`config.mk`:
```
export PLATFORM = ihp-sg13g2
export DESIGN_NAME = gpr_wb_arbiter
export DESIGN_NICKNAME = d
export VERILOG_FILES = /design/src/rtl/gpr_wb_arbiter.sv
export SDC_FILE = /design/constraint.sdc
export NUM_CORES = 1
export LEC_CHECK = 0
export ABC_AREA = 1
export BUFFER_PORTS_ARGS = -buffer_cell sg13g2_buf_2
export CAP_MARGIN = 20
export CORE_MARGIN = 18
export CORE_UTILIZATION = 58
export DETAILED_ROUTE_END_ITERATION = 16
export PLACE_DENSITY = 0.79
export SYNTH_ARGS = -nofsm -noshare
export SYNTH_HDL_FRONTEND = slang
export SYNTH_SLANG_ARGS = --single-unit
```
`constraint.sdc`:
```
create_clock -name clk -period 1.4 [get_ports clk]
set_clock_uncertainty 0.2 [all_clocks]
set_input_delay 0.07 -clock clk [delete_from_list [all_inputs] [get_ports clk]]
set_output_delay 0.07 -clock clk [all_outputs]
set_load 0.1 [all_outputs]
```
`src/rtl/gpr_wb_arbiter.sv`:
```
// GPR write-port arbiter: pipeline writeback (A) has priority over FIFO-buffered
// multi-cycle results (B). A starvation counter briefly stalls A so B can drain.
module gpr_wb_arbiter #(
    parameter int unsigned DEPTH      = 4,
    parameter int unsigned STARVE_MAX = 3
) (
    input  logic        clk,
    input  logic        reset_n,
    input  logic        a_valid,
    input  logic [4:0]  a_wa,
    input  logic [31:0] a_wd,
    input  logic [31:0] a_pc,
    output logic        a_stall,
    input  logic        b_valid,
    output logic        b_ready,
    input  logic [4:0]  b_wa,
    input  logic [31:0] b_wd,
    input  logic [31:0] b_pc,
    output logic        RegWrite,
    output logic [4:0]  wa,
    output logic [31:0] wd,
    output logic [31:0] WPC,
    output logic [31:0] pend_mask,
    output logic        err
);
    localparam int unsigned AW = $clog2(DEPTH);
    localparam int unsigned CW = AW + 1;
    localparam int unsigned SW = $clog2(STARVE_MAX + 1);

    logic [4:0]       fwa_q [DEPTH];
    logic [31:0]      fwd_q [DEPTH];
    logic [31:0]      fpc_q [DEPTH];
    logic [DEPTH-1:0] fv_q;
    logic [AW-1:0]    rd_ptr_q, wr_ptr_q;
    logic [CW-1:0]    count_q, count_d;
    logic [SW-1:0]    starve_q, starve_d;
    logic             a_stall_q, err_q, err_d;
    logic             regwrite_q;
    logic [4:0]       wa_q;
    logic [31:0]      wd_q, wpc_q;

    logic full, nonempty, push, pop, grant_a;

    always_comb begin
        full      = (count_q == CW'(DEPTH));
        nonempty  = (count_q != '0);
        push      = b_valid && !full && (b_wa != '0);
        grant_a   = a_valid && (a_wa != '0);
        // Any a_valid keeps the slot, even a discarded r0 write.
        pop       = !a_valid && nonempty;

        pend_mask = '0;
        for (int unsigned i = 0; i < DEPTH; i++) begin
            if (fv_q[i]) begin
                pend_mask[fwa_q[i]] = 1'b1;
            end
        end

        count_d = count_q;
        if (push && !pop) begin
            count_d = count_q + CW'(1);
        end else if (pop && !push) begin
            count_d = count_q - CW'(1);
        end

        starve_d = starve_q;
        if (grant_a) begin
            if (!nonempty) begin
                starve_d = '0;
            end else if (starve_q != SW'(STARVE_MAX)) begin
                starve_d = starve_q + SW'(1);
            end
        end else if (pop || !nonempty) begin
            starve_d = '0;
        end

        err_d = (a_valid && a_stall_q) || (grant_a && pend_mask[a_wa]);
    end

    always_ff @(posedge clk or negedge reset_n) begin
        if (!reset_n) begin
            fv_q       <= '0;
            rd_ptr_q   <= '0;
            wr_ptr_q   <= '0;
            count_q    <= '0;
            starve_q   <= '0;
            a_stall_q  <= 1'b0;
            err_q      <= 1'b0;
            regwrite_q <= 1'b0;
            wa_q       <= '0;
            wd_q       <= '0;
            wpc_q      <= '0;
        end else begin
            // Push and pop never address the same slot: that needs empty or full.
            if (push) begin
                fv_q[wr_ptr_q] <= 1'b1;
                wr_ptr_q       <= wr_ptr_q + AW'(1);
            end
            if (pop) begin
                fv_q[rd_ptr_q] <= 1'b0;
                rd_ptr_q       <= rd_ptr_q + AW'(1);
            end
            count_q   <= count_d;
            starve_q  <= starve_d;
            a_stall_q <= (starve_d == SW'(STARVE_MAX));
            err_q     <= err_d;

            if (grant_a) begin
                regwrite_q <= 1'b1;
                wa_q       <= a_wa;
                wd_q       <= a_wd;
                wpc_q      <= a_pc;
            end else if (pop) begin
                regwrite_q <= 1'b1;
                wa_q       <= fwa_q[rd_ptr_q];
                wd_q       <= fwd_q[rd_ptr_q];
                wpc_q      <= fpc_q[rd_ptr_q];
            end else begin
                regwrite_q <= 1'b0;
            end
        end
    end

    always_ff @(posedge clk) begin
        if (push) begin
            fwa_q[wr_ptr_q] <= b_wa;
            fwd_q[wr_ptr_q] <= b_wd;
            fpc_q[wr_ptr_q] <= b_pc;
        end
    end

    assign b_ready  = !full;
    assign a_stall  = a_stall_q;
    assign err      = err_q;
    assign RegWrite = regwrite_q;
    assign wa       = wa_q;
    assign wd       = wd_q;
    assign WPC      = wpc_q;

endmodule

```
==> results of run 1 <==
[through the flow]
stage                      util  instances  hold slack, ns  power (mW)
after global placement    0.717       2772          0.0654        37.0
after floorplan               -       2286         -0.0330        32.5
after CTS                 0.846       3050       -0.000586        48.3
final                     0.946       3157          0.0878        56.0
after global routing      0.946       3157          0.0812        57.1
after detailed placement  0.718       2774          0.0713        37.7
[cells by family (layout without fill, tap and decap cells)]
family / Yosys count / in the layout / synth area share
simple gates: 704 / 704 / 0.169
flops: 361 / 361 / 0.552
compound gates: 620 / 620 / 0.185
other cells: 1 / 276 / 0.000227
buf+inv: 320 / 1191 / 0.0917
xor+xnor: 4 / 4 / 0.00181
mux: 1 / 1 / 0.000566
[synthesized netlist by cell type, types with 7 or more instances]
cell type  number  area, sq um
buf_8          23          543
buf_1          47          341
nand2_1       443         3220
inv_2           7         50.8
inv_1         144          784
a21oi_1       105          953
o21ai_1       350         3180
buf_4          57          827
a22oi_1       162         1760
dfrbpq_1      361        17700
nand3_1        85          771
nor2_1        132          958
buf_2          36          327
nor3_1         13          118
[layer usage]
layer   GRT usage  share of wire  vias to the layer above
Metal3      0.214           0.35                     2970
Metal5          0         0.0059                        -
Metal4     0.0296           0.21                      168
Metal1          -              -                     9102
Metal2      0.418           0.44                    10967
[power by group]
part	internal, mW	total (mW)	switching (mW)
Sequential	20.4	23.0	2.60
Combinational	9.73	24.0	14.3
Clock	5.54	8.97	3.43
Total	35.7	56.0	20.3
[area by class of cell]
type / count / area share
Clock buffer: 58 / 0.0476
Clock inverter: 1 / 0.000106
Inverter: 157 / 0.0191
Multi-Input combinational cell: 1329 / 0.244
Sequential cell: 361 / 0.346
Tie cell: 276 / 0.0391
Timing Repair Buffer: 975 / 0.303
[cell usage in the layout (no fill, tap or decap), types with 10 or more instances in the layout]
cell type / synthesis / layout
tiehi: 1 / 276
buf_16: 0 / 164
nor2_2: 5 / 106
nand3_1: 85 / 85
o21ai_1: 350 / 350
buf_8: 23 / 122
a21oi_2: 0 / 15
dfrbpq_2: 0 / 28
inv_2: 7 / 32
nand2_2: 1 / 154
dfrbpq_1: 361 / 333
buf_2: 36 / 303
a22oi_1: 162 / 162
buf_4: 57 / 51
nor2_1: 132 / 31
inv_4: 6 / 10
dlygate4sd3_1: 0 / 144
nor3_2: 3 / 15
nand2_1: 443 / 290
a21oi_1: 105 / 90
inv_1: 144 / 115
buf_1: 47 / 249
[registers in the layout, summed over array words and instances (netlist names)]
| register | cells |
|---|---|
| fpc_q | 128 |
| fwa_q | 20 |
| fv_q | 4 |
| WPC | 32 |
| count_q | 3 |
| wr_ptr_q | 2 |
| fwd_q | 128 |
| RegWrite | 1 |
| starve_q | 2 |
| wa | 5 |
| a_stall | 1 |
| err | 1 |
| rd_ptr_q | 2 |
| wd | 32 |
[worst paths after layout]
path | start | end | slack, ns | cells after the start
hold reg to reg | wd[6] | wd[6] | 0.09 | 2
hold / removal | wd[6] | wd[6] | 0.09 | 2
setup reg to reg | fwa_q[3][3] | err | -0.44 | 13
setup / recovery | fwa_q[3][3] | err | -0.44 | 13
max in group asynchronous | reset_n | wd[14] | 0.17 | 5
min in group asynchronous | reset_n | WPC[19] | 0.31 | 3
[tightest hold or removal path, cell delays in order (launching register included)]
cell and delay [ns]:
dfrbpq_1 0.18, nand2_2 0.04, o21ai_1 0.04
[what timing repair did]
item | in CTS | in global routing
pin swaps | 98 | 118
hold buffers | 144 | 2
setup buffers | 99 | 114
resized for setup | 295 | 513
hold endpoints to repair | 365 | 6
endpoints found under the setup margin | 316 | 383
==> results.md, run 1 <==
* Pre-CTS setup slack at -0.196 ns
* Initial drt markers at 3070
* Metal3 wire len at 45400 um
* Worst-skew pair later-pin latency at roughly 0.34 ns
* Area of the multi-input gates at 12500 sq um
* RSZ-0062 raised after global routing: yes
* Vias in the first global route at between 15000 and 20000
* Metal4 routed WL at between 20000 and 30000 um
* CTS tree: built
* Pins over their fanout limit at 0
* Hold Vio Cnt, Final at 0
* Crit path kind: flip-flop to flip-flop
* # diodes at 0
* Critical-path maximum fanout at 4
* Most used cell, CP: nand2_1
* Initial Utilization at 0.592
* Well Taps at 0
* Layout cell share with drive strength beyond 1 at 0.318
* Crit path largest cell delay at 0.21 ns
* CTS Sinks at between 300 and 400
* Cells along the critical path: buf_1 > nor3_2 > inv_2 > o21ai_1 > nor2_2 > buf_1 > nand2_1 > nand3_1 > a21oi_2 > nor2_2 > nand2_1 > nand2_1 > nand3_1
* Wl on Metal2 at between 50000 and 60000 um
* Worst vdd ir at ~32 mV
* Gr usage total at 0.159
* IO Port Bufs at 246
* Largest net degree at the start of global routing at 9
* Crit path DAT at ~1.9 ns
* Top_reg_cell synth: dfrbpq_1
* Initial antenna violation count at 0
* TritonCTS Buffers at 55
* Cells after synthesis at ~2000
* Worst Setup Start Kind: flip-flop
* Max clock buf depth at 3
* Final worst path period share at 1.32
* CP top delay family: simple AND/OR/NAND/NOR gates
* # Max-Cap Violations at 0
* Routed length per instance at 41.3 um
* Core area at between 50000 and 60000 sq um
* Hpwl dp at 58600 um
* Setup TNS at -56.08 ns
* Yosys cell types at 29
* Final Critical Period at 1.84 ns
* I/O pins at around 250
* Status: complete, but fails checks
* H-tree depth at 3
* Bufs and invs on worst path at 3
* Final net count at between 3000 and 4000
* Leak at roughly 900 nW
* First-pass GRT wire length at between 100000 and 150000 um
* Synth Area per Inst at about 16 sq um
* WP data required at 1.41 ns
* Worst Setup End Kind: flip-flop
* Die Area at about 73000 sq um
* Dpl cell area at about 40000 sq um
* Remaining antenna violation count at 0
* Final setup vio count at 384
* Clock-pin slew on the worst setup and hold paths at about 0.030 ns
* DR pass1 iterations at 5
* PwrDens at between 1000 and 1500 nW/um^2
* Filler cells at approximately 840
* Slew HR at 0.845
* FMAX at ~540 MHz
* Area Growth Syn to Fin at 59.8%
* Critical-path top delay cell: dfrbpq_2
* Setup WS post-layout at -0.444 ns
* Max Slew Vio Count at 0
* Vias after detailed routing at approximately 23000
* Sequential-to-total area share from yosys stat at 0.552
* Final Cell Area at approximately 51000 sq um
* Root Buffer: buf_8
* Vert. Die Dim at 271 um
* DRC viols at 0
* Die X at 271 um
* Final Wtd Congestion at between 0.5 and 0.6
* #FFs+latches synth at 361
* Failing checks: setup timing
* Register Area at roughly 18000 sq um
* Row count at 61
* Worst Hold Class: flip-flop to flip-flop
* Slew @ Worst Pin at 0.388 ns
* WL final at ~130000 um
* Grt ovf at 0
* Syn Std Cell Area at about 32000 sq um
* Ys Warns at 1
* Vias per cell at approximately 7.4
Note: power is estimated with default switching activity, not from simulation.
==> run 2: changes to the inputs <==
- CTS_BUF_LIST: not set -> sg13g2_buf_4 sg13g2_buf_8
==> run 2 against run 1 <==
The run still ends with setup timing unresolved. Sequential share of layout area is 0.45 points higher. Register-to-register slack better by 0.13 ns. Combinational power hardly changed. Die area stayed put. Maximum frequency is 7.3% higher. Setup slack better by 0.13 ns. Non-clock buffer count is 52 lower.
==> results.md, run 2 (synthesis gave the netlist of run 1 again) <==
* Die Area at 73500 sq um (unchanged)
* Crit path DAT at 1.71 ns (was 1.86 ns)
* CTS Sinks at 361 (unchanged)
* DR pass1 iterations at 6 (was 5)
* Crit. path cell count at 14 (was 13)
* FMAX at 582 MHz (was 542 MHz)
* Layout cell share with drive strength beyond 1 at 0.343 (was 0.318)
* WP data required at 1.39 ns (was 1.41 ns)
* Most common cell after layout, fill and taps aside: o21ai_1 (unchanged)
* Initial drt markers at 2606 (was 3070)
* Global route hottest layer: Metal2 (unchanged)
* Core area at 54100 sq um (unchanged)
* Crit path from: fwa_q[2][2] (was fwa_q[3][3])
* Grt ovf at 0 (unchanged)
* Total power at 53.0 mW (was 56.0 mW)
* Pre-CTS setup slack at -0.196 ns (unchanged)
* Slew @ Worst Pin at 0.339 ns (was 0.388 ns)
* Final worst path period share at 1.23 (was 1.32)
* Vert. Die Dim at 271 um (unchanged)
* Clock-pin slew on the worst setup and hold paths at 0.04 ns (was 0.03 ns)
* Initial antenna violation count at 0 (unchanged)
* Final Wtd Congestion at 0.565 (unchanged)
* Dpl cell area at 38800 sq um (unchanged)
* TritonCTS Buffers at 55 (unchanged)
* Routed length per instance at 39.3 um (was 41.3 um)
* Vias in the first global route at 18156 (was 18772)
* Worst Hold Class: flip-flop to flip-flop (unchanged)
* Final net count at 3245 (was 3297)
* Hold Vio Cnt, Final at 0 (unchanged)
* Crit path largest cell delay at 0.22 ns (was 0.21 ns)
* Row count at 61 (unchanged)
* Most used cell, CP: nand2_1 (unchanged)
* Hpwl dp at 58600 um (unchanged)
* Status: complete, but fails checks (unchanged)
* Critical path endpoint: err (unchanged)
* Largest net degree at the start of global routing at 9 (unchanged)
* Worst-skew pair later-pin latency at 0.31 ns (was 0.34 ns)
* Placed instance count at 2774 (unchanged)
* DRC viols at 0 (unchanged)
* Critical-path maximum fanout at 6 (was 4)
* Cells along the critical path: buf_1 > nor3_2 > buf_8 > buf_1 > nand2_1 > nand2_1 > nor2_2 > nand2_1 > nand3_1 > nand3_1 > nand3_1 > nand2_1 > nand2_1 > nand3_1 (was buf_1 > nor3_2 > inv_2 > o21ai_1 > nor2_2 > buf_1 > nand2_1 > nand3_1 > a21oi_2 > nor2_2 > nand2_1 > nand2_1 > nand3_1)
* Final setup vio count at 386 (was 384)
* Vias after detailed routing at 22464 (was 23207)
* Commonest non-fill, non-tap cells in the layout: 350 x o21ai_1, 333 x dfrbpq_1, 288 x buf_2 (was 350 x o21ai_1, 333 x dfrbpq_1, 303 x buf_2)
* Setup TNS at -55.32 ns (was -56.08 ns)
* GR Util Metal4 at 0.0191 (was 0.0296)
* RSZ-0062 raised after global routing: yes (unchanged)
* Worst Setup End Kind: flip-flop (unchanged)
* Slew HR at 0.865 (was 0.845)
* Worst Setup Start Kind: flip-flop (unchanged)
* Vias per cell at 7.23 (was 7.35)
* Reg2reg end: err (unchanged)
* PwrDens at 1050 nW/um^2 (was 1090 nW/um^2)
* Final Critical Period at 1.72 ns (was 1.84 ns)
* Final std cells w/o fill at 3106 (was 3157)
* Remaining antenna violation count at 0 (unchanged)
* Die X at 271 um (unchanged)
* Critical-path top delay cell: dfrbpq_2 (unchanged)
* Worst vdd ir at 26.2 mV (was 31.9 mV)
* Failing checks: setup timing (unchanged)
* Area Growth Syn to Fin at 57.7% (was 59.8%)
* Crit path kind: flip-flop to flip-flop (unchanged)
* R2R cell count at 14 (was 13)
* CTS tree: built (unchanged)
* Initial Utilization at 0.592 (unchanged)
* Setup WS post-layout at -0.318 ns (was -0.444 ns)
* Leak at 914 nW (was 901 nW)
* I/O pins at 247 (unchanged)
* H-tree depth at 3 (unchanged)
* Filler cells at 930 (was 842)
* Regs by FF count: fpc_q (128), fwd_q (128) (unchanged)
* Pins over their fanout limit at 0 (unchanged)
* RR Startpoint: fwa_q[2][2] (was fwa_q[3][3])
* IO Port Bufs at 246 (unchanged)
* Bufs and invs on worst path at 3 (unchanged)
* Final Cell Area at 50500 sq um (was 51200 sq um)
* Max clock buf depth at 3 (unchanged)
* Metal2 GRT Util at 0.392 (was 0.418)
* CP top delay family: simple AND/OR/NAND/NOR gates (unchanged)
* R2R setup slack at -0.32 ns (was -0.44 ns)
* # Max-Cap Violations at 0 (unchanged)
* Register Area at 17700 sq um (unchanged)
* Well Taps at 0 (unchanged)
* WL final at 122000 um (was 130000 um)
* Gr usage total at 0.150 (was 0.159)
* Metal3 usage at 0.211 (was 0.214)
* Area of the multi-input gates at 12700 sq um (was 12500 sq um)
* Root Buffer: buf_8 (unchanged)
* First-pass GRT wire length at 130000 um (was 138000 um)
* Max Slew Vio Count at 0 (unchanged)
run 2: cell count changes in the layout (fill, tap and decap cells not counted), sizes merged:
| cell | before | now |
|---|---|---|
| inv | 158 | 159 |
| dlygate4sd3 | 144 | 141 |
| antennanp | 0 | 1 |
| buf | 889 | 839 |
run 2: layer usage:
metal   wire, um  up-vias
Metal3     43200     2676
Metal5       629        -
Metal2     55400    10681
Metal4     22900      112
Metal1         -     8995
run 2: worst min-delay path, delay by kind of cell (launching register included):
kind             cells  cell delay (ns)
flip-flops           1             0.18
AO/OA/AOI/OAI        1             0.04
AND/OR/NAND/NOR      1             0.04
run 2: cell type report:
class / instances / area share
Antenna cell: 1 / 0.000108
Clock buffer: 57 / 0.0266
Clock inverter: 2 / 0.000467
Inverter: 157 / 0.0193
Multi-Input combinational cell: 1329 / 0.252
Sequential cell: 361 / 0.351
Tie cell: 276 / 0.0396
Timing Repair Buffer: 923 / 0.311
run 2: worst min path at each step:
| stage | start | cells past startpoint | endpoint |
|---|---|---|---|
| 2_1_floorplan | reset_n | 0 | RegWrite |
| 3_3_place_gp | a_pc[9] | 3 | WPC[9] |
| 3_5_place_dp | a_pc[25] | 3 | WPC[25] |
| 4_1_cts | a_wa[2] | 4 | wa[2] |
| 5_1_grt | fwd_q[2][7] | 2 | fwd_q[2][7] |
| 6_report | wd[6] | 2 | wd[6] |
run 2: report_power, final:
group	switching, mW	total (mW)	internal, mW
combinational	14.0	24.0	10.0
sequential	2.60	23.0	20.4
clock	2.94	5.97	3.02
run 2: timing repair:
item	4_1_cts	5_1_grt
pin swaps	89	98
setup endpoints to repair	315	366
hold buffers	142	0
setup buffers	72	87
resized for setup	253	650
endpoints found under the hold margin	356	0
run 2: per-stage QoR:
stage	utilization	hold WS, ns
5_1_grt	0.934	0.106
4_1_cts	0.819	0.00599
3_5_place_dp	0.718	0.0713
6_report	0.934	0.0880
2_1_floorplan	-	-0.0330
3_3_place_gp	0.717	0.0654
==> run 3: changes to the inputs <==
- CORE_UTILIZATION: 58 -> 40
- PLACE_DENSITY: 0.79 -> 0.57
==> run 3 against run 2 <==
The run ends with hold timing, setup timing unresolved. Setup slack better by 0.19 ns. Sequential power down 3%. Combinational power down 9.2%. Clock power down 5.7%. Global-route usage down 5.0 points. Maximum frequency up 13%. Critical path type is now flip-flop to output port.
==> results.md, run 3 (synthesis gave the netlist of run 1 again) <==
* TritonCTS Buffers at 55 (unchanged)
* Max Slew Vio Count at 0 (unchanged)
* Remaining antenna violation count at 0 (unchanged)
* Critical-path top delay cell: dfrbpq_2 (unchanged)
* Routed length per instance at 26.1 um (was 39.3 um)
* First-pass GRT wire length at 122000 um (was 130000 um)
* DR pass1 iterations at 4 (was 6)
* Crit path DAT at 1.25 ns (was 1.71 ns)
* # Max-Cap Violations at 0 (unchanged)
* H-tree depth at 3 (unchanged)
* Initial antenna violation count at 0 (unchanged)
* Worst Setup Start Kind: flip-flop (unchanged)
* Row count at 74 (was 61)
* Setup WS post-layout at -0.125 ns (was -0.318 ns)
* Metal3 wire len at 35300 um (was 43200 um)
* Gr usage total at 0.100 (was 0.150)
* Regs by FF count: fpc_q (128), fwd_q (128) (unchanged)
* CTS Sinks at 361 (unchanged)
* CTS tree: built (unchanged)
* Slew HR at 0.899 (was 0.865)
* Final Wtd Congestion at 0.531 (was 0.565)
* Failing checks: hold timing, setup timing (was setup timing)
* Pins over their fanout limit at 0 (unchanged)
* I/O pins at 247 (unchanged)
* IO Port Bufs at 246 (unchanged)
* Total power at 49.7 mW (was 53.0 mW)
* Worst Hold Class: input port to flip-flop (was flip-flop to flip-flop)
* Vias after detailed routing at 17465 (was 22464)
* Critical-path maximum fanout at 5 (was 6)
* Initial drt markers at 911 (was 2606)
* Vias per cell at 5.56 (was 7.23)
* Final Critical Period at 1.52 ns (was 1.72 ns)
* Crit path largest cell delay at 0.21 ns (was 0.22 ns)
* Grt ovf at 0 (unchanged)
* Metal4 routed WL at 2600 um (was 22900 um)
* Worst Setup End Kind: output port (was flip-flop)
* DRC viols at 0 (unchanged)
* Commonest non-fill, non-tap cells in the layout: 350 x o21ai_1, 333 x dfrbpq_1, 291 x buf_2 (was 350 x o21ai_1, 333 x dfrbpq_1, 288 x buf_2)
* Setup TNS at -3.00 ns (was -55.32 ns)
* Vert. Die Dim at 319 um (was 271 um)
* Worst-skew pair later-pin latency at 0.31 ns (about the same)
* Worst vdd ir at 16.8 mV (was 26.2 mV)
* Largest net degree at the start of global routing at 9 (unchanged)
* Slew @ Worst Pin at 0.254 ns (was 0.339 ns)
* Die Area at 102000 sq um (was 73500 sq um)
* Cells along the critical path: buf_8 > nand3_1 > buf_1 > nor2_2 > nor2_2 > buf_1 > nand2_2 > buf_8 (was buf_1 > nor3_2 > buf_8 > buf_1 > nand2_1 > nand2_1 > nor2_2 > nand2_1 > nand3_1 > nand3_1 > nand3_1 > nand2_1 > nand2_1 > nand3_1)
* Core area at 79100 sq um (was 54100 sq um)
* Final net count at 3278 (was 3245)
* WL final at 82000 um (was 122000 um)
* WP data required at 1.13 ns (was 1.39 ns)
* Status: complete, but fails checks (unchanged)
* Initial Utilization at 0.405 (was 0.592)
* Final setup vio count at 40 (was 386)
* Final worst path period share at 1.09 (was 1.23)
* Filler cells at 3812 (was 930)
* Fin Hold WS at -0.00374 ns (was 0.0880 ns)
* Root Buffer: buf_8 (unchanged)
* Well Taps at 0 (unchanged)
* Die X at 319 um (was 271 um)
* Wl on Metal2 at 44100 um (was 55400 um)
* Vias in the first global route at 17516 (was 18156)
* Hpwl dp at 60500 um (was 58600 um)
* Max clock buf depth at 3 (unchanged)
* Area Growth Syn to Fin at 57.0% (was 57.7%)
* Clock-pin slew on the worst setup and hold paths at 0.04 ns (about the same)
* RSZ-0062 raised after global routing: yes (unchanged)
* Layout cell share with drive strength beyond 1 at 0.322 (was 0.343)
* Leak at 2300 nW (was 914 nW)
* FMAX at 656 MHz (was 582 MHz)
* PwrDens at 988 nW/um^2 (was 1050 nW/um^2)
* Most common cell after layout, fill and taps aside: o21ai_1 (unchanged)
* Hold Vio Cnt, Final at 1 (was 0)
* Crit path kind: flip-flop to output port (was flip-flop to flip-flop)
* # diodes at 0 (was 1)
==> run 3: cell count changes in the layout (fill, tap and decap cells not counted), moves of 4 or more <==
cell	change
buf_16	-14
nand2_1	+56
nand2_2	-56
buf_8	+14
a21oi_2	+4
a21oi_1	-4
buf_1	+31
==> run 3: critical path, delay by kind of cell, from the launching register on <==
kind	cells	cell delay, ns
simple gates	4	0.33
flops	1	0.21
buf+inv	4	0.38
==> run 3: timing repair <==
item	CTS	global route
endpoints found under the hold margin	351	2
pin swaps	86	83
cloned	0	0
hold buffers	143	2
setup buffers	108	64
setup endpoints to repair	350	349
resized for setup	355	403
==> run 3: per-layer routing <==
metal	global-route usage	vias up	part of all wire
Metal4	0.00209	2	0.032
Metal1	-	9053	-
Metal2	0.250	8026	0.54
Metal5	0	-	0.00030
Metal3	0.159	384	0.43
==> run 3: power breakdown <==
| group | internal [mW] | switching (mW) |
|---|---|---|
| registers | 20.4 | 1.87 |
| clock network | 3.01 | 2.61 |
| logic | 9.97 | 11.8 |
| total | 33.4 | 16.3 |
==> run 3: path summary, 6_finish.rpt <==
kind	start	end	slack [ns]	cells past startpoint
worst min-delay path	a_wa[4]	starve_q[0]	-0.004	6
max in group asynchronous	reset_n	wd[4]	0.36	4
worst max register to register	fwa_q[2][2]	err	-0.12	13
worst min register to register	fpc_q[0][2]	fpc_q[0][2]	0.09	2
worst max-delay path	fwa_q[2][2]	pend_mask[14]	-0.12	8
min in group asynchronous	reset_n	WPC[14]	0.30	2
==> run 3: layout make-up <==
cell class / instances / area, sq um / share of cell area
tie cells: 276 / 2000 / 0.0398
clock inverters: 3 / 23.6 / 0.000469
clock buffers: 57 / 1340 / 0.0267
flip-flops and latches: 361 / 17700 / 0.352
repair buffers: 956 / 15600 / 0.311
multi-input cells: 1329 / 12600 / 0.249
inverters: 157 / 1010 / 0.0202
==> run 3: per-stage QoR <==
| step | setup WS, ns | utilization | instances | area (sq um) |
|---|---|---|---|---|
| 2_1_floorplan | -0.115 | - | 2286 | 34200 |
| 5_1_grt | -0.259 | 0.636 | 3139 | 50300 |
| 4_1_cts | -0.148 | 0.585 | 3082 | 46300 |
| 3_3_place_gp | -0.119 | 0.500 | 2791 | 39500 |
| 6_report | -0.125 | 0.636 | 3139 | 50300 |
| 3_5_place_dp | -0.190 | 0.500 | 2792 | 39600 |
